This design was run with modified .lib files in place of the original ASAP7 PDK's. Gate delays, capacitances and power were changed (see the excerpt below), so these are not the results of the original ASAP7. The PDK's .lef, .gds and wire RC files are unchanged.

===== config.mk =====
export PLATFORM = asap7
export DESIGN_NAME = mem_port_arbiter
export DESIGN_NICKNAME = d
export VERILOG_FILES = /design/src/rtl/mem_port_arbiter.sv
export SDC_FILE = /design/constraint.sdc
export NUM_CORES = 1
export LEC_CHECK = 0
export ABC_AREA = 1
export BUFFER_PORTS_ARGS = -buffer_cell BUFx2_ASAP7_75t_R
export CAP_MARGIN = 20
export CORE_MARGIN = 1.2
export CORE_UTILIZATION = 25
export CORNER = TC
export DETAILED_ROUTE_END_ITERATION = 10
export PLACE_DENSITY = 0.59
export REMOVE_ABC_BUFFERS = 1
export SYNTH_ARGS = -nofsm -noshare
export SYNTH_HDL_FRONTEND = slang
export SYNTH_SLANG_ARGS = --single-unit
export TC_NLDM_LIB_FILES = /design/modified/asap7sc7p5t_AO_RVT_TT_nldm_211120.lib /design/modified/asap7sc7p5t_INVBUF_RVT_TT_nldm_220122.lib /design/modified/asap7sc7p5t_OA_RVT_TT_nldm_211120.lib /design/modified/asap7sc7p5t_SIMPLE_RVT_TT_nldm_211120.lib /design/modified/asap7sc7p5t_SEQ_RVT_TT_nldm_220123.lib

===== constraint.sdc =====
# times in ps, capacitances in fF
create_clock -name clk -period 840 [get_ports clk]
set_clock_uncertainty 15 [all_clocks]
set_input_delay 168 -clock clk [delete_from_list [all_inputs] [get_ports clk]]
set_output_delay 168 -clock clk [all_outputs]
set_load 5 [all_outputs]

===== src/rtl/mem_port_arbiter.sv =====
// Two-master round-robin arbiter in front of one synchronous single-port RAM.
// At most one access is granted per cycle. The last-grant pointer is registered.
// Read data, which returns one cycle later, is steered back to the master that issued the read.
// Optional build macro MEM_ARB_LOCK_EN adds m0_lock/m1_lock. With it, the last-granted
// master can keep ownership for as long as it requests with lock set.
module mem_port_arbiter #(
  parameter int ADDR_WIDTH = 32,
  parameter int DATA_WIDTH = 32,
  parameter int RR_INIT    = 0
) (
  input  logic                    clk,
  input  logic                    rst_n,
`ifdef MEM_ARB_LOCK_EN
  input  logic                    m0_lock,
  input  logic                    m1_lock,
`endif
  input  logic                    m0_req,
  input  logic [ADDR_WIDTH-1:0]   m0_addr,
  input  logic [DATA_WIDTH-1:0]   m0_wdata,
  input  logic [DATA_WIDTH/8-1:0] m0_wstrb,
  output logic                    m0_ready,
  output logic                    m0_rvalid,
  output logic [DATA_WIDTH-1:0]   m0_rdata,
  input  logic                    m1_req,
  input  logic [ADDR_WIDTH-1:0]   m1_addr,
  input  logic [DATA_WIDTH-1:0]   m1_wdata,
  input  logic [DATA_WIDTH/8-1:0] m1_wstrb,
  output logic                    m1_ready,
  output logic                    m1_rvalid,
  output logic [DATA_WIDTH-1:0]   m1_rdata,
  output logic [ADDR_WIDTH-1:0]   mem_addr,
  output logic [DATA_WIDTH-1:0]   mem_wdata,
  output logic [DATA_WIDTH/8-1:0] mem_wenable,
  output logic                    mem_ren,
  input  logic [DATA_WIDTH-1:0]   mem_rdata
);

  localparam int   STRB_WIDTH = DATA_WIDTH / 8;
  // The pointer resets to the opposite of RR_INIT, so RR_INIT wins the first tie.
  localparam logic LAST_INIT  = (RR_INIT == 0) ? 1'b1 : 1'b0;

  // Master-indexed views of the two request ports
  logic [1:0]            req_vec;
  logic [ADDR_WIDTH-1:0] addr_vec  [2];
  logic [DATA_WIDTH-1:0] wdata_vec [2];
  logic [STRB_WIDTH-1:0] wstrb_vec [2];
  logic [1:0]            rvalid_vec;
  logic [DATA_WIDTH-1:0] rdata_vec [2];

  assign req_vec      = {m1_req, m0_req};
  assign addr_vec[0]  = m0_addr;
  assign addr_vec[1]  = m1_addr;
  assign wdata_vec[0] = m0_wdata;
  assign wdata_vec[1] = m1_wdata;
  assign wstrb_vec[0] = m0_wstrb;
  assign wstrb_vec[1] = m1_wstrb;

  logic                  last_grant_reg, last_grant_next;
  logic                  resp_pending_reg, resp_pending_next;
  logic                  resp_owner_reg, resp_owner_next;
  logic [ADDR_WIDTH-1:0] addr_hold_reg, addr_hold_next;
  logic [DATA_WIDTH-1:0] wdata_hold_reg, wdata_hold_next;

  logic                  grant_valid;
  logic                  winner;
  logic                  is_read;
  logic [ADDR_WIDTH-1:0] win_addr;
  logic [DATA_WIDTH-1:0] win_wdata;
  logic [STRB_WIDTH-1:0] win_wstrb;

  // Pick the winner. A lone requester always wins; on a tie the master that was not granted last wins.
  always_comb begin
    // Nothing is granted while reset is held, so all ready outputs read 0 during reset.
    grant_valid = rst_n && (req_vec != 2'b00);
    winner      = 1'b0;
    if (req_vec == 2'b11) begin
      winner = ~last_grant_reg;
    end else if (req_vec == 2'b10) begin
      winner = 1'b1;
    end
`ifdef MEM_ARB_LOCK_EN
    // A locked, requesting last owner keeps the port and overrides round-robin.
    if (!last_grant_reg && m0_req && m0_lock) begin
      winner = 1'b0;
    end else if (last_grant_reg && m1_req && m1_lock) begin
      winner = 1'b1;
    end
`endif
  end

  // Steer the winner onto the memory port. When nothing is granted, addr/wdata hold their last values.
  always_comb begin
    win_addr    = addr_vec[winner];
    win_wdata   = wdata_vec[winner];
    win_wstrb   = wstrb_vec[winner];
    is_read     = grant_valid && (win_wstrb == '0);
    m0_ready    = grant_valid && !winner;
    m1_ready    = grant_valid && winner;
    mem_addr    = grant_valid ? win_addr  : addr_hold_reg;
    mem_wdata   = grant_valid ? win_wdata : wdata_hold_reg;
    mem_wenable = grant_valid ? win_wstrb : '0;
    mem_ren     = is_read;
  end

  // Next-state values for the pointer, the response tracker and the held memory address/data.
  always_comb begin
    last_grant_next   = last_grant_reg;
    addr_hold_next    = addr_hold_reg;
    wdata_hold_next   = wdata_hold_reg;
    resp_pending_next = is_read;
    resp_owner_next   = resp_owner_reg;
    if (grant_valid) begin
      last_grant_next = winner;
      addr_hold_next  = win_addr;
      wdata_hold_next = win_wdata;
    end
    if (is_read) begin
      resp_owner_next = winner;
    end
  end

  // State registers. Asynchronous reset drops any in-flight response immediately.
  always_ff @(posedge clk or negedge rst_n) begin
    if (!rst_n) begin
      last_grant_reg   <= LAST_INIT;
      resp_pending_reg <= 1'b0;
      resp_owner_reg   <= 1'b0;
      addr_hold_reg    <= '0;
      wdata_hold_reg   <= '0;
    end else begin
      last_grant_reg   <= last_grant_next;
      resp_pending_reg <= resp_pending_next;
      resp_owner_reg   <= resp_owner_next;
      addr_hold_reg    <= addr_hold_next;
      wdata_hold_reg   <= wdata_hold_next;
    end
  end

  // Return read data only to the owner of the outstanding read. Everyone else sees zeros.
  for (genvar gi = 0; gi < 2; gi++) begin : g_resp
    assign rvalid_vec[gi] = resp_pending_reg && (resp_owner_reg == 1'(gi));
    assign rdata_vec[gi]  = rvalid_vec[gi] ? mem_rdata : '0;
  end

  assign m0_rvalid = rvalid_vec[0];
  assign m1_rvalid = rvalid_vec[1];
  assign m0_rdata  = rdata_vec[0];
  assign m1_rdata  = rdata_vec[1];

endmodule


===== asap7_excerpts/config.mk =====
# Excerpt of asap7/config.mk
# A value set with ?= is a default, which the design's own settings replace.
export DONT_USE_CELLS          = *x1p*_ASAP7* *xp*_ASAP7*
export DONT_USE_CELLS          += SDF* ICG*
export IO_PLACER_H             ?= M4
export IO_PLACER_V             ?= M5
export MIN_ROUTING_LAYER       ?= M2
export MIN_CLK_ROUTING_LAYER   ?= M4
export MAX_ROUTING_LAYER       ?= M7

===== asap7_excerpts/tech.lef =====
# Excerpt of asap7/lef/asap7_tech_1x_201209.lef
LAYER M2
  TYPE ROUTING ;
  DIRECTION HORIZONTAL ;
  WIDTH 0.018 ;
  PITCH 0.045 0.036 ;
END M2
LAYER M3
  TYPE ROUTING ;
  DIRECTION VERTICAL ;
  PITCH 0.036 ;
  WIDTH 0.018 ;
END M3
LAYER M4
  TYPE ROUTING ;
  DIRECTION HORIZONTAL ;
  PITCH 0.048 ;
  WIDTH 0.024 ;
END M4
LAYER M5
  TYPE ROUTING ;
  DIRECTION VERTICAL ;
  PITCH 0.048 ;
  WIDTH 0.024 ;
END M5
LAYER M6
  TYPE ROUTING ;
  DIRECTION HORIZONTAL ;
  PITCH 0.064 ;
  WIDTH 0.032 ;
END M6
LAYER M7
  TYPE ROUTING ;
  DIRECTION VERTICAL ;
  PITCH 0.064 ;
  WIDTH 0.032 ;
  TYPE ROUTING ;
  DIRECTION VERTICAL ;
END M7
# Excerpt of asap7/lef/asap7sc7p5t_28_R_1x_220121a.lef
SITE asap7sc7p5t
  CLASS CORE ;
  SIZE 0.054 BY 0.270 ;
END asap7sc7p5t

===== asap7_excerpts/setRC.tcl =====
# Excerpt of asap7/setRC.tcl
# Resistance in kohm and capacitance in fF, per um of wire. Final timing uses extracted values instead.
set_layer_rc -layer M2 -resistance 4.62311E-02 -capacitance 1.84542E-01
set_layer_rc -layer M3 -resistance 3.63251E-02 -capacitance 1.53955E-01
set_layer_rc -layer M4 -resistance 2.03083E-02 -capacitance 1.89434E-01
set_layer_rc -layer M5 -resistance 1.93005E-02 -capacitance 1.71593E-01
set_layer_rc -layer M6 -resistance 1.18619E-02 -capacitance 1.76146E-01
set_layer_rc -layer M7 -resistance 1.25311E-02 -capacitance 1.47030E-01
set_wire_rc -signal -resistance 3.23151E-02 -capacitance 1.73323E-01
set_wire_rc -clock -resistance 5.13971E-02 -capacitance 1.44549E-01

===== asap7_excerpts/modified/cells.lib =====
/* modified .lib (not the original values) */
/* Excerpt of the modified library that the flow read. It holds, for a selection of cell families,
   the type with the most instances after synthesis of run 1. Some cells of the worst setup path
   after synthesis of run 1 are included. Delay tables are given for some arcs of that path, cut to
   the rows and columns near its slews and loads. Where several tables fit an arc's edges, the
   slowest sets its delay; tables that set no delay on this path are left out. The other tables are
   samples, cut to their first index points. All files have the units and conditions of the first.
   Everything else is left out. */
/* /design/modified/asap7sc7p5t_AO_RVT_TT_nldm_211120.lib (modified) */
library (asap7sc7p5t_AO_RVT_TT_nldm_211120) {
  delay_model : table_lookup;
  capacitive_load_unit (1,ff);
  leakage_power_unit : "1pW";
  time_unit : "1ps";
  voltage_unit : "1V";
  input_threshold_pct_fall : 50;
  input_threshold_pct_rise : 50;
  nom_voltage : 0.7;
  output_threshold_pct_fall : 50;
  output_threshold_pct_rise : 50;
  slew_lower_threshold_pct_fall : 10;
  slew_lower_threshold_pct_rise : 10;
  slew_upper_threshold_pct_fall : 90;
  slew_upper_threshold_pct_rise : 90;
  lu_table_template (delay_template_7x7_x1) {
    variable_1 : input_net_transition;
    variable_2 : total_output_net_capacitance;
  }
  power_lut_template (power_template_7x7_x1) {
    variable_1 : input_transition_time;
    variable_2 : total_output_net_capacitance;
  }
  cell (AO221x2_ASAP7_75t_R) {
    area : 0.16038;
    leakage_power () {
      value : 109.315;
    }
    pin (Y) {
      direction : output;
      function : "(A1 * A2) + (B1 * B2) + (C)";
      timing () {
        related_pin : "B2";
        timing_sense : positive_unate;
        timing_type : combinational;
        when : "(A1 * !A2 * B1 * !C)";
        cell_rise (delay_template_7x7_x1) {
          index_1 ("10, 20, 40");
          index_2 ("1.44, 2.88, 5.76");
          values ( \
            "27.7067, 31.7472, 38.4099", \
            "29.7703, 33.794, 40.4591", \
            "34.0297, 38.0568, 44.7415" \
          );
        }
      }
      internal_power () {
        related_pin : "C";
        when : "(!A1 * !A2 * !B1 * !B2)";
        rise_power (power_template_7x7_x1) {
          index_1 ("5, 10, 20");
          index_2 ("1.44, 2.88, 5.76");
          values ( \
            "0.100935, 0.10546, 0.110286", \
            "0.0997222, 0.104008, 0.108969", \
            "0.0962867, 0.0996313, 0.10397" \
          );
        }
      }
    }
    pin (A1) {
      direction : input;
      capacitance : 0.603328;
      rise_capacitance : 0.594428;
      fall_capacitance : 0.603328;
    }
    pin (A2) {
      direction : input;
      capacitance : 0.559532;
      rise_capacitance : 0.556986;
      fall_capacitance : 0.559532;
    }
    pin (B1) {
      direction : input;
      capacitance : 0.662476;
      rise_capacitance : 0.662234;
      fall_capacitance : 0.662476;
    }
    pin (B2) {
      direction : input;
      capacitance : 0.620436;
      rise_capacitance : 0.620436;
      fall_capacitance : 0.613382;
    }
    pin (C) {
      direction : input;
      capacitance : 0.616042;
      rise_capacitance : 0.607625;
      fall_capacitance : 0.616042;
    }
  }
  cell (AOI21x1_ASAP7_75t_R) {
    area : 0.11664;
    pin (Y) {
      direction : output;
      function : "(!A1 * !B) + (!A2 * !B)";
      timing () {
        related_pin : "B";
        timing_sense : negative_unate;
        timing_type : combinational;
        when : "(A1 * !A2)";
        cell_rise (delay_template_7x7_x1) {
          index_1 ("10, 20");
          index_2 ("2.88, 5.76, 11.52");
          values ( \
            "19.3912, 30.0452, 51.261", \
            "22.3907, 33.0797, 54.3516" \
          );
        }
      }
    }
    pin (A1) {
      direction : input;
      capacitance : 1.42403;
      rise_capacitance : 1.4065;
      fall_capacitance : 1.42403;
    }
    pin (A2) {
      direction : input;
      capacitance : 1.23301;
      rise_capacitance : 1.23301;
      fall_capacitance : 1.23196;
    }
    pin (B) {
      direction : input;
      capacitance : 1.45199;
      rise_capacitance : 1.45199;
      fall_capacitance : 1.44947;
    }
  }
}
/* /design/modified/asap7sc7p5t_INVBUF_RVT_TT_nldm_220122.lib (modified) */
library (asap7sc7p5t_INVBUF_RVT_TT_nldm_211120) {
  lu_table_template (delay_template_7x7_x1) {
    variable_1 : input_net_transition;
    variable_2 : total_output_net_capacitance;
  }
  cell (BUFx12f_ASAP7_75t_R) {
    area : 0.26244;
    pin (Y) {
      direction : output;
      function : "A";
      timing () {
        related_pin : "A";
        timing_sense : positive_unate;
        timing_type : combinational;
        cell_rise (delay_template_7x7_x1) {
          index_1 ("5, 10, 20, 40");
          index_2 ("5.76, 11.52, 23.04");
          values ( \
            "17.4641, 20.4415, 25.6127", \
            "19.5051, 22.479, 27.6558", \
            "23.2231, 26.1827, 31.3631", \
            "28.8213, 31.8578, 37.1429" \
          );
        }
      }
    }
    pin (A) {
      direction : input;
      capacitance : 2.10859;
      rise_capacitance : 2.10859;
      fall_capacitance : 2.10727;
    }
  }
  cell (BUFx2_ASAP7_75t_R) {
    area : 0.0729;
    leakage_power () {
      value : 148.704;
    }
    pin (Y) {
      direction : output;
      function : "A";
    }
    pin (A) {
      direction : input;
      capacitance : 0.480851;
      rise_capacitance : 0.480851;
      fall_capacitance : 0.480807;
    }
  }
  cell (INVx1_ASAP7_75t_R) {
    area : 0.04374;
    leakage_power () {
      value : 43.485;
    }
    pin (Y) {
      direction : output;
      function : "!A";
    }
    pin (A) {
      direction : input;
      capacitance : 0.781109;
      rise_capacitance : 0.781109;
      fall_capacitance : 0.780755;
    }
  }
  cell (INVx2_ASAP7_75t_R) {
    area : 0.05832;
    pin (Y) {
      direction : output;
      function : "!A";
      timing () {
        related_pin : "A";
        timing_sense : negative_unate;
        timing_type : combinational;
        cell_fall (delay_template_7x7_x1) {
          index_1 ("5, 10");
          index_2 ("1.44, 2.88, 5.76");
          values ( \
            "5.4954, 7.79675, 12.3359", \
            "7.01734, 9.4458, 13.9288" \
          );
        }
      }
    }
    pin (A) {
      direction : input;
      capacitance : 1.50294;
      rise_capacitance : 1.50294;
      fall_capacitance : 1.50143;
    }
  }
}
/* /design/modified/asap7sc7p5t_SIMPLE_RVT_TT_nldm_211120.lib (modified) */
library (asap7sc7p5t_SIMPLE_RVT_TT_nldm_211120) {
  lu_table_template (delay_template_7x7_x1) {
    variable_1 : input_net_transition;
    variable_2 : total_output_net_capacitance;
  }
  power_lut_template (power_template_7x7_x1) {
    variable_1 : input_transition_time;
    variable_2 : total_output_net_capacitance;
  }
  cell (AND2x2_ASAP7_75t_R) {
    area : 0.08748;
    leakage_power () {
      value : 119.829;
    }
    pin (Y) {
      direction : output;
      function : "(A * B)";
    }
    pin (A) {
      direction : input;
      capacitance : 0.579991;
      rise_capacitance : 0.579991;
      fall_capacitance : 0.564124;
    }
    pin (B) {
      direction : input;
      capacitance : 0.631586;
      rise_capacitance : 0.63123;
      fall_capacitance : 0.631586;
    }
  }
  cell (AND2x4_ASAP7_75t_R) {
    area : 0.1458;
    pin (Y) {
      direction : output;
      function : "(A * B)";
      timing () {
        related_pin : "B";
        timing_sense : positive_unate;
        timing_type : combinational;
        cell_rise (delay_template_7x7_x1) {
          index_1 ("80, 160");
          index_2 ("2.88, 5.76");
          values ( \
            "57.7265, 63.863", \
            "71.7714, 78.2419" \
          );
        }
      }
    }
    pin (A) {
      direction : input;
      capacitance : 1.22738;
      rise_capacitance : 1.22738;
      fall_capacitance : 1.20017;
    }
    pin (B) {
      direction : input;
      capacitance : 1.1837;
      rise_capacitance : 1.18254;
      fall_capacitance : 1.1837;
    }
  }
  cell (NOR2x1_ASAP7_75t_R) {
    area : 0.08748;
    leakage_power () {
      value : 64.009;
    }
    pin (Y) {
      direction : output;
      function : "(!A * !B)";
      timing () {
        related_pin : "A";
        timing_sense : negative_unate;
        timing_type : combinational;
        cell_rise (delay_template_7x7_x1) {
          index_1 ("5, 10, 20");
          index_2 ("0.72, 1.44");
          values ( \
            "8.54645, 11.13", \
            "9.93105, 12.535", \
            "12.1294, 15.0269" \
          );
        }
      }
      internal_power () {
        related_pin : "B";
        rise_power (power_template_7x7_x1) {
          index_1 ("5, 10, 20");
          index_2 ("0.72, 1.44, 2.88");
          values ( \
            "0.191588, 0.195343, 0.198041", \
            "0.185514, 0.191292, 0.192894", \
            "0.181343, 0.184422, 0.187842" \
          );
        }
      }
    }
    pin (A) {
      direction : input;
      capacitance : 1.15156;
      rise_capacitance : 1.1083;
      fall_capacitance : 1.15156;
    }
    pin (B) {
      direction : input;
      capacitance : 1.16976;
      rise_capacitance : 1.16976;
      fall_capacitance : 1.16692;
    }
  }
  cell (TIEHIx1_ASAP7_75t_R) {
    area : 0.04374;
    leakage_power () {
      value : 0.657625;
    }
    pin (H) {
      direction : output;
      function : "1";
    }
  }
}
/* /design/modified/asap7sc7p5t_SEQ_RVT_TT_nldm_220123.lib (modified) */
library (asap7sc7p5t_SEQ_RVT_TT_nldm_220123) {
  lu_table_template (delay_template_7x7) {
    variable_1 : input_net_transition;
    variable_2 : total_output_net_capacitance;
  }
  power_lut_template (passive_power_template_7x1) {
    variable_1 : input_transition_time;
  }
  cell (DFFASRHQNx1_ASAP7_75t_R) {
    area : 0.37908;
    leakage_power () {
      value : 193.332;
    }
    pin (QN) {
      direction : output;
      function : "IQN";
      timing () {
        related_pin : "CLK";
        timing_sense : non_unate;
        timing_type : rising_edge;
        cell_rise (delay_template_7x7) {
          index_1 ("5, 10");
          index_2 ("0.72, 1.44");
          values ( \
            "84.109, 92.6151", \
            "86.9375, 95.4408" \
          );
        }
      }
    }
    pin (CLK) {
      direction : input;
      capacitance : 0.453641;
      rise_capacitance : 0.453641;
      fall_capacitance : 0.451874;
      internal_power () {
        when : "(!D * !RESETN * !SETN * !QN)";
        rise_power (passive_power_template_7x1) {
          index_1 ("5, 10");
          values ( \
            "0.232302, 0.229774" \
          );
        }
      }
    }
    pin (D) {
      direction : input;
      capacitance : 0.550445;
      rise_capacitance : 0.550445;
      fall_capacitance : 0.54758;
    }
    pin (RESETN) {
      direction : input;
      capacitance : 0.724994;
      rise_capacitance : 0.724994;
      fall_capacitance : 0.722578;
    }
    pin (SETN) {
      direction : input;
      capacitance : 1.05786;
      rise_capacitance : 1.0557;
      fall_capacitance : 1.05786;
    }
    ff (IQN,IQNN) {
      clear : "!SETN";
      clocked_on : "CLK";
      next_state : "!D";
      preset : "!RESETN";
    }
  }
}

Results with the modified .lib:
---- Use of the excerpt's cells after synthesis of run 1 ----
instances and area
  cell             count  area (um^2)
  NOR2x1           77     6.736
  AND2x2           68     5.949
  DFFASRHQNx1      67     25.398
  AO221x2          38     6.094
  BUFx2            17     1.239
  INVx1            9      0.394
  BUFx12f          5      1.312
  AOI21x1          5      0.583
  INVx2            2      0.117
  AND2x4           1      0.146
  TIEHIx1          1      0.044
  other types (4)  36     4.957
  all cells        326    52.969

---- Slew, load and delay along the worst setup path after synthesis of run 1 ----
OpenSTA, ideal clock, no wires.
launch
  kind .................................... input to output
  arrival at the input port ............... 168.0 ps
arc by arc
  cell     arc    edge in and out  input transition (ps)  load capacitance (fF)  cell delay (ps)  output arrival (ps)
  INVx2    A->Y   rise->fall       0.0                    5.12                   9.7              177.7
  AOI21x1  B->Y   fall->rise       17.2                   10.85                  51.0             228.7
  AND2x4   B->Y   rise->rise       93.6                   3.07                   60.5             289.3
  BUFx12f  A->Y   rise->rise       24.0                   12.16                  27.6             316.9
  BUFx12f  A->Y   rise->rise       17.0                   11.42                  25.0             341.9
  AO221x2  B2->Y  rise->rise       16.1                   5.55                   39.2             381.1
end of the path
  arrival time ............................ 381.1 ps
  data required time ...................... 657.0 ps
  slack ................................... 275.9 ps

Results with the modified .lib:
==> results of run 1 <==
[worst reg2reg max path, stage delays in order (launching register included)]
cell	delay, ps
DFFASRHQNx1	116
INVx2	19
AOI21x1	54
AND2x4	105
BUFx6f	64
AO221x2	48
[per-layer routing]
layer | routed length [um] | up-vias | GRT usage (%)
M7 | 0 | - | 0
M4 | 365 | 117 | 6.18
M6 | 0 | 0 | 0
M3 | 708 | 494 | 12.5
M5 | 110 | 0 | 3.10
M2 | 564 | 2459 | 13.9
M1 | - | 1803 | -
[worst min-delay path by stage]
stage	from	to	cells past startpoint
after global placement	addr_hold_reg[13]$_DFF_PN0_	addr_hold_reg[13]$_DFF_PN0_	2
after detailed placement	addr_hold_reg[19]$_DFF_PN0_	addr_hold_reg[19]$_DFF_PN0_	2
after floorplan	resp_owner_reg$_DFFE_PN0P_	resp_owner_reg$_DFFE_PN0P_	3
after global routing	rst_n	addr_hold_reg[6]$_DFF_PN0_	1
after CTS	rst_n	addr_hold_reg[6]$_DFF_PN0_	1
final	rst_n	addr_hold_reg[6]$_DFF_PN0_	1
[cell usage after synthesis]
cell type    number
TIEHIx1           1
AND2x2           68
AO221x2          38
NOR3x1            4
AO221x1          26
INVx2             2
BUFx3             5
INVx1             9
AO21x1            1
BUFx12f           5
BUFx2            17
AOI21x1           5
NOR2x1           77
DFFASRHQNx1      67
AND2x4            1
[cell families (layout without fill, tap and decap cells)]
group           after synthesis  count (layout)  synth area share [%]
simple gates                150             150                  25.4
compound gates               70              70                  19.9
other cells                   1              67                0.0826
buf+inv                      38             340                  6.61
flops                        67              67                  47.9
[power by group]
| part | internal (mW) | switching [mW] | total, mW | leakage, nW |
|---|---|---|---|---|
| Combinational | 0.0317 | 0.0652 | 0.0970 | 43.8 |
| Sequential | 0.0835 | 0.00792 | 0.0914 | 7.78 |
| Clock | 0.0289 | 0.0365 | 0.0654 | 2.59 |
| Total | 0.144 | 0.110 | 0.254 | 54.2 |
[area by class of cell]
| type | instances | area share, % |
|---|---|---|
| Tap cell | 106 | 3.82 |
| Tie cell | 67 | 3.62 |
| Inverter | 11 | 0.666 |
| Multi-Input combinational cell | 220 | 29.7 |
| Clock inverter | 5 | 0.432 |
| Timing Repair Buffer | 313 | 28.5 |
| Clock buffer | 11 | 1.93 |
| Sequential cell | 67 | 31.3 |
[stage by stage]
| step | setup WS, ps | instances | util [%] | hold WS (ps) |
|---|---|---|---|---|
| after floorplan | 10.5 | 365 | - | 97.1 |
| after global placement | 156 | 784 | 38.2 | 91.7 |
| after detailed placement | 152 | 784 | 38.2 | 91.4 |
| after CTS | 147 | 800 | 39.1 | 60.6 |
| after global routing | 125 | 800 | 39.1 | 57.8 |
| final | 145 | 800 | 39.1 | 61.9 |
==> run_results.csv, run 1 <==
group,metric,value,unit
drt,via_per_inst,6.09,
timing,finalSetupViolCount,0,
synth,postSynthAreaPerCell,0.162,um2
placement,io_buffer_count,308,
finish,final_cell_mix,"BUFx2, NOR2x1, AND2x2, DFFASRHQNx1, TIEHIx1",
drt,dr.pass1.iters,4,
clock_network,holdBufCountCts,0,
run,cap_violations,0,
pwr,power,254,uW
critical_path,path_depth,6,
synth,synth_top_area_share,47.9,%
clock_network,clkSinkCount,67,
critical_path,rr_endpoint,"wdata_hold_reg[20]$_DFF_PN0_",
synth,synthCells,326,
timing,max_freq,1.44,GHz
placement,place_area,79.1,um2
finish,multi_input_area,24.0,um2
critical_path,cp_num_buf_inv,3,
run_status,status,"finished, final reports clean",
critical_path,r2r-start,"last_grant_reg$_DFFE_PN1P_",
timing,period_needed,695,ps
clock_network,clk_pin_slew_worst_paths,28,ps
synth,seq_area_frac_synth,47.9,%
finish,nets,861,
clock_network,cts-resized-gates,0,
drt,drc,0,
drt,vias,4873,
timing,fin_crit_sh,82.7,%
synth,ys_ff_latch,67,
critical_path,critPathMaxStageDelay,116,ps
placement,dp_hpwl,1.44,mm
synth,synth_top_area_cell,"DFFASRHQNx1",
die,ioPinCount,309,
synth,synth.area.top_cells,"DFFASRHQNx1, NOR2x1, AO221x2",
clock_network,post-cts-setup-buffer-count,0,
timing,relSlewSlack,34.5,%
pwr,leakage,54.2,nW
global_routing,grt_pass1_vias,4989,
global_routing,grt_start_max_net_pins,66,
die,start_util,25.6,%
critical_path,r2r_cells,5,
synth,synth_area,53.0,um2
critical_path,setup.worst_path.start_class,"flop",
drt,postRouteAntennaNets,0,
critical_path,critPathArrivalTime,512,ps
critical_path,cp-startpoint,"last_grant_reg$_DFFE_PN1P_",
clock_network,cts_tree,"done",
critical_path,criticalPathCategory,"reg -> out",
critical_path,cp.required,657,ps
timing,rsz0062_at_grt,"false",
clock_network,cts_htree_levels,3,
die,rows,53,
min_path,min_path_type,"in -> async",
die,core,207,um2
finish,design_area,81.0,um2
die,dieArea,287,um2
clock_network,clk_path_buf_depth,2,
clock_network,clkLatencyLatePin,72,ps
die,die_w,17.0,um
drt,post_drt_wl_per_cell,2.19,um
timing,final.setup.tns,0,ps
die,fp.dieH,17.0,um
finish,n_antenna_cell,0,
finish,layout_commonest_cell,"BUFx2",
critical_path,crit_chain,"INVx2 > AOI21x1 > AND2x4 > BUFx6f > AO221x2 > BUFx2",
finish,register_area,25.4,um2
finish,drive_gt1_share,63.3,%
global_routing,groute.usage.overall,7.16,%
global_routing,grt_pass1_wl,2.60,mm
timing,slew_violations,0,
clock_network,cts_root_buf,"BUFx4",
finish,areaGrowthSynthToFinish,53.0,%
critical_path,crit_family,"flip-flops",
timing,worstMarginPinSlew,210,ps
clock_network,cts-buffers-inserted,9,
drt,drtIter0Drc,253,
critical_path,cp_max_fo,35,
synth,synth_cell_type_count,15,
global_routing,gr-total-overflow,0,
finish,fillCellCount,979,
critical_path,setup.worst_path.end_class,"primary output",
timing,hold_violations,0,
critical_path,crit_slowest_cell,"DFFASRHQNx1",
pwr,p_per_area,3130,mW/mm2
critical_path,ff2ff_setup_slack,393,ps
drt,wl,1.75,mm
critical_path,critPathCapture,"mem_wdata[24]",
pwr,ir_worst_vdd,863,uV
synth,ys_warn_count,1,
placement,place.gp.congestion,0.541,
No activity file was read; power rests on OpenSTA's default activity.
==> inputs of run 2 (changes only) <==
- clock period: 840 -> 710 ps (I/O delays scaled with it)
Results with the modified .lib:
==> run 2 against run 1 <==
Clock power is 3% lower. Non-clock buffer count rose by 2. Hold slack worse by 26 ps. Count of clock-buffer cells in the layout up 1. Die area did not move. Core utilization is 0.16 points lower. Sequential share of layout area is 0.13 points higher. Cell count is 0.25% higher.
==> run_results.csv, run 2 (synthesized netlist as in run 1, its figures left out) <==
group,metric,value,unit
run_status,status,"finished, final reports clean",
die,start_util,25.6,%
global_routing,groute.usage.overall,7.21,%
critical_path,crit_family,"flip-flops",
die,ioPinCount,309,
global_routing,grt_start_max_net_pins,57,
timing,hold_violations,0,
critical_path,crit_slowest_cell,"DFFASRHQNx1",
critical_path,setup.worst_path.end_class,"primary output",
timing,worstMarginPinSlew,208,ps
clock_network,cts_tree,"done",
drt,wl,1.75,mm
finish,layout_commonest_cell,"BUFx2",
finish,areaGrowthSynthToFinish,52.3,%
finish,drive_gt1_share,63.4,%
timing,relSlewSlack,35.0,%
die,rows,53,
pwr,p_per_area,3550,mW/mm2
placement,place.gp.congestion,0.541,
critical_path,cp-startpoint,"last_grant_reg$_DFFE_PN1P_",
placement,dp.cells,786,
clock_network,clk_pin_slew_worst_paths,26,ps
timing,final.setup.tns,0,ps
critical_path,critPathArrivalTime,502,ps
critical_path,r2r-start,"last_grant_reg$_DFFE_PN1P_",
min_path,min_path_type,"in -> async",
clock_network,cts_root_buf,"BUFx4",
critical_path,cp_max_fo,47,
finish,layout.cells.non_filler,802,
drt,post_drt_wl_per_cell,2.19,um
clock_network,post-cts-setup-buffer-count,0,
drt,vias,4794,
critical_path,cp.required,553,ps
clock_network,clkSinkCount,67,
critical_path,criticalPathCategory,"reg -> out",
critical_path,cp_num_buf_inv,3,
timing,slew_violations,0,
timing,rsz0062_at_grt,"false",
global_routing,grt_pass1_vias,4930,
drt,dr.pass1.iters,4,
placement,dp_hpwl,1.48,mm
finish,fin_util,39.0,%
finish,fillCellCount,1014,
timing,max_freq,1.52,GHz
die,dieArea,287,um2
placement,place_area,79.2,um2
critical_path,setup.worst_path.start_class,"flop",
timing,period_needed,659,ps
critical_path,crit_chain,"INVx2 > AOI21x1 > AND2x4 > BUFx6f > AO221x1 > BUFx2",
global_routing,grt_pass1_wl,2.60,mm
critical_path,critPathMaxStageDelay,116,ps
finish,design_area,80.7,um2
clock_network,cts-resized-gates,0,
die,fp.dieH,17.0,um
placement,io_buffer_count,308,
clock_network,holdBufCountCts,0,
drt,drtIter0Drc,156,
finish,multi_input_area,24.0,um2
drt,via_per_inst,5.98,
drt,drc,0,
die,core,207,um2
global_routing,gr-total-overflow,0,
clock_network,cts_htree_levels,3,
finish,register_area,25.4,um2
clock_network,clkLatencyLatePin,72,ps
finish,n_antenna_cell,0,
finish,final_cell_mix,"BUFx2, NOR2x1, AND2x2, DFFASRHQNx1, TIEHIx1",
timing,finalSetupViolCount,0,
clock_network,clk_path_buf_depth,2,
finish,nets,863,
clock_network,cts-buffers-inserted,9,
pwr,ir_worst_vdd,752,uV
pwr,leakage,53.4,nW
drt,postRouteAntennaNets,0,
die,die_w,17.0,um
timing,fin_crit_sh,92.8,%
run,cap_violations,0,
==> run 2: worst paths after layout <==
kind,end,slack [ps],depth (start not counted)
worst max-delay path,mem_addr[7],51,6
worst min-delay path,addr_hold_reg[21]$_DFF_PN0_,36,1
worst max register to register,addr_hold_reg[27]$_DFF_PN0_,274,5
worst min register to register,addr_hold_reg[17]$_DFF_PN0_,90,2
max in group asynchronous,addr_hold_reg[16]$_DFF_PN0_,497,2
min in group clk,wdata_hold_reg[31]$_DFF_PN0_,66,2
==> run 2: where the power goes <==
group | internal [mW] | switching (mW)
Clock | 0.0233 | 0.0402
Sequential | 0.0988 | 0.00916
Combinational | 0.0376 | 0.0771
==> run 2: per-layer routing <==
| metal | up-vias | routed length (um) | global-route usage, % |
|---|---|---|---|
| M7 | - | 0 | 0 |
| M5 | 0 | 116 | 3.30 |
| M6 | 0 | 0 | 0 |
| M2 | 2391 | 572 | 13.8 |
| M1 | 1807 | - | - |
| M3 | 479 | 690 | 12.3 |
| M4 | 117 | 374 | 6.67 |
==> run 2: per-stage QoR <==
step | hold slack (ps) | power [mW] | setup WS (ps)
after CTS | 34.6 | 0.289 | 49.8
final | 35.6 | 0.286 | 51.4
after detailed placement | 91.2 | 0.226 | 87.5
after global routing | 30.6 | 0.299 | 32.3
after global placement | 91.4 | 0.225 | 91.9
after floorplan | 83.3 | 0.185 | -67.5
==> run 2: area by class of cell <==
type	count	area share, %
Sequential cell	67	31.5
Multi-Input combinational cell	220	29.8
Clock buffer	12	1.46
Tie cell	67	3.63
Inverter	11	0.669
Clock inverter	4	0.343
Timing Repair Buffer	315	28.8
Tap cell	106	3.83
==> inputs of run 3 (changes only) <==
- CTS_BUF_LIST: default -> BUFx16f_ASAP7_75t_R
- SKIP_LAST_GASP: default -> 1
Results with the modified .lib:
==> run 3 against run 2 <==
Non-clock buffer count unchanged. Critical path depth stayed put. Via count up 0.15%. Cell count did not move.
==> run_results.csv, run 3 (synthesized netlist as in run 1, its figures left out) <==
group,metric,value,unit
critical_path,critPathArrivalTime,472,ps
critical_path,setup.worst_path.end_class,"primary output",
timing,rsz0062_at_grt,"false",
critical_path,critPathMaxStageDelay,109,ps
drt,post_drt_wl_per_cell,2.19,um
pwr,ir_worst_vdd,1260,uV
clock_network,cts-buffers-inserted,9,
finish,layout.cells.non_filler,802,
clock_network,clk_path_buf_depth,2,
finish,fillCellCount,1003,
finish,areaGrowthSynthToFinish,55.8,%
clock_network,cts_htree_levels,3,
placement,io_buffer_count,308,
timing,period_needed,629,ps
critical_path,rr_endpoint,"addr_hold_reg[27]$_DFF_PN0_",
global_routing,groute.usage.overall,7.21,%
clock_network,holdBufCountCts,0,
drt,wl_m2,559,um
die,ioPinCount,309,
pwr,leakage,57.1,nW
finish,layout_commonest_cell,"BUFx2",
timing,final.setup.tns,0,ps
drt,via_per_inst,5.99,
critical_path,r2r_cells,5,
placement,place_ws,87.5,ps
timing,max_freq,1.59,GHz
critical_path,setup.worst_path.start_class,"flop",
placement,place_area,79.2,um2
drt,postRouteAntennaNets,0,
min_path,min_path_type,"in -> async",
clock_network,cts-resized-gates,0,
drt,drtIter0Drc,175,
die,start_util,25.6,%
die,dieArea,287,um2
clock_network,post-cts-setup-buffer-count,0,
clock_network,clkLatencyLatePin,53,ps
critical_path,ff2ff_setup_slack,279,ps
run,cap_violations,0,
critical_path,cp_num_buf_inv,3,
run_status,status,"finished, final reports clean",
clock_network,clk_pin_slew_worst_paths,12,ps
timing,finalSetupViolCount,0,
global_routing,grt_start_max_net_pins,57,
timing,worstMarginPinSlew,212,ps
timing,relSlewSlack,33.8,%
drt,m3_length,697,um
critical_path,cp.required,553,ps
placement,dp_hpwl,1.48,mm
critical_path,crit_chain,"INVx2 > AOI21x1 > AND2x4 > BUFx6f > AO221x2 > BUFx2",
global_routing,grt_pass1_wl,2.60,mm
pwr,p_per_area,4140,mW/mm2
die,die_w,17.0,um
drt,wl_m4,382,um
finish,final_cell_mix,"BUFx2, NOR2x1, AND2x2, DFFASRHQNx1, TIEHIx1",
die,rows,53,
die,core,207,um2
finish,nets,863,
timing,hold_violations,0,
critical_path,r2r-start,"last_grant_reg$_DFFE_PN1P_",
timing,slew_violations,0,
drt,vias,4801,
critical_path,criticalPathCategory,"reg -> out",
timing,fin_crit_sh,88.6,%
critical_path,crit_slowest_cell,"DFFASRHQNx1",
finish,multi_input_area,24.0,um2
finish,design_area,82.5,um2
die,fp.dieH,17.0,um
global_routing,gr-total-overflow,0,
placement,place.gp.congestion,0.541,
drt,drc,0,
critical_path,crit_family,"buffers and inverters",
finish,n_antenna_cell,0,
finish,drive_gt1_share,62.9,%
critical_path,cp_max_fo,47,
placement,dp.cells,786,
drt,dr.pass1.iters,4,
finish,fin_util,39.8,%
finish,register_area,25.4,um2
drt,wl,1.76,mm
drt,highest_layer,"M5",
clock_network,cts_tree,"done",
global_routing,grt_pass1_vias,4930,
timing,fin_ws,80.7,ps
clock_network,clkSinkCount,67,
clock_network,cts_root_buf,"BUFx16f",
-- run 3: changes by cell type in the layout (fill, tap and decap cells not counted), sizes merged --
cell  previous run  this run
INV             15        18
BUF            327       324
-- run 3: how the worst max path moves through the flow --
stage,endpoint,depth (start not counted),slack [ps],from
6_report,mem_addr[27],6,81,last_grant_reg$_DFFE_PN1P_
5_1_grt,mem_wdata[2],6,64,last_grant_reg$_DFFE_PN1P_
4_1_cts,mem_addr[7],6,78,last_grant_reg$_DFFE_PN1P_
3_5_place_dp,mem_addr[7],7,87,m1_req
3_3_place_gp,mem_addr[29],7,92,m1_req
2_1_floorplan,mem_wenable[0],4,-68,m1_req
-- run 3: area by class of cell --
class,instances,area share (%)
tie cells,67,3.55
clock buffers,9,3.50
well taps,106,3.75
multi-input cells,220,29.1
repair buffers,315,28.2
clock inverters,7,0.495
flip-flops and latches,67,30.8
inverters,11,0.654
-- run 3: per-stage QoR --
stage               hold slack, ps  power, mW
floorplan                     83.3      0.185
global route                  61.4      0.355
CTS                           63.3      0.345
global placement              91.4      0.225
finish                        62.8      0.342
detailed placement            91.2      0.226
-- run 3: per-layer routing --
| metal | GRT usage, % | up-vias |
|---|---|---|
| M1 | - | 1807 |
| M2 | 13.8 | 2387 |
| M3 | 12.3 | 489 |
| M4 | 6.67 | 118 |
| M5 | 3.26 | 0 |
| M6 | 0 | 0 |
| M7 | 0 | - |
-- run 3: report_power, final --
part	internal, mW	switching, mW
Sequential	0.0998	0.00919
Clock	0.0685	0.0496
Combinational	0.0376	0.0771
Total	0.206	0.136
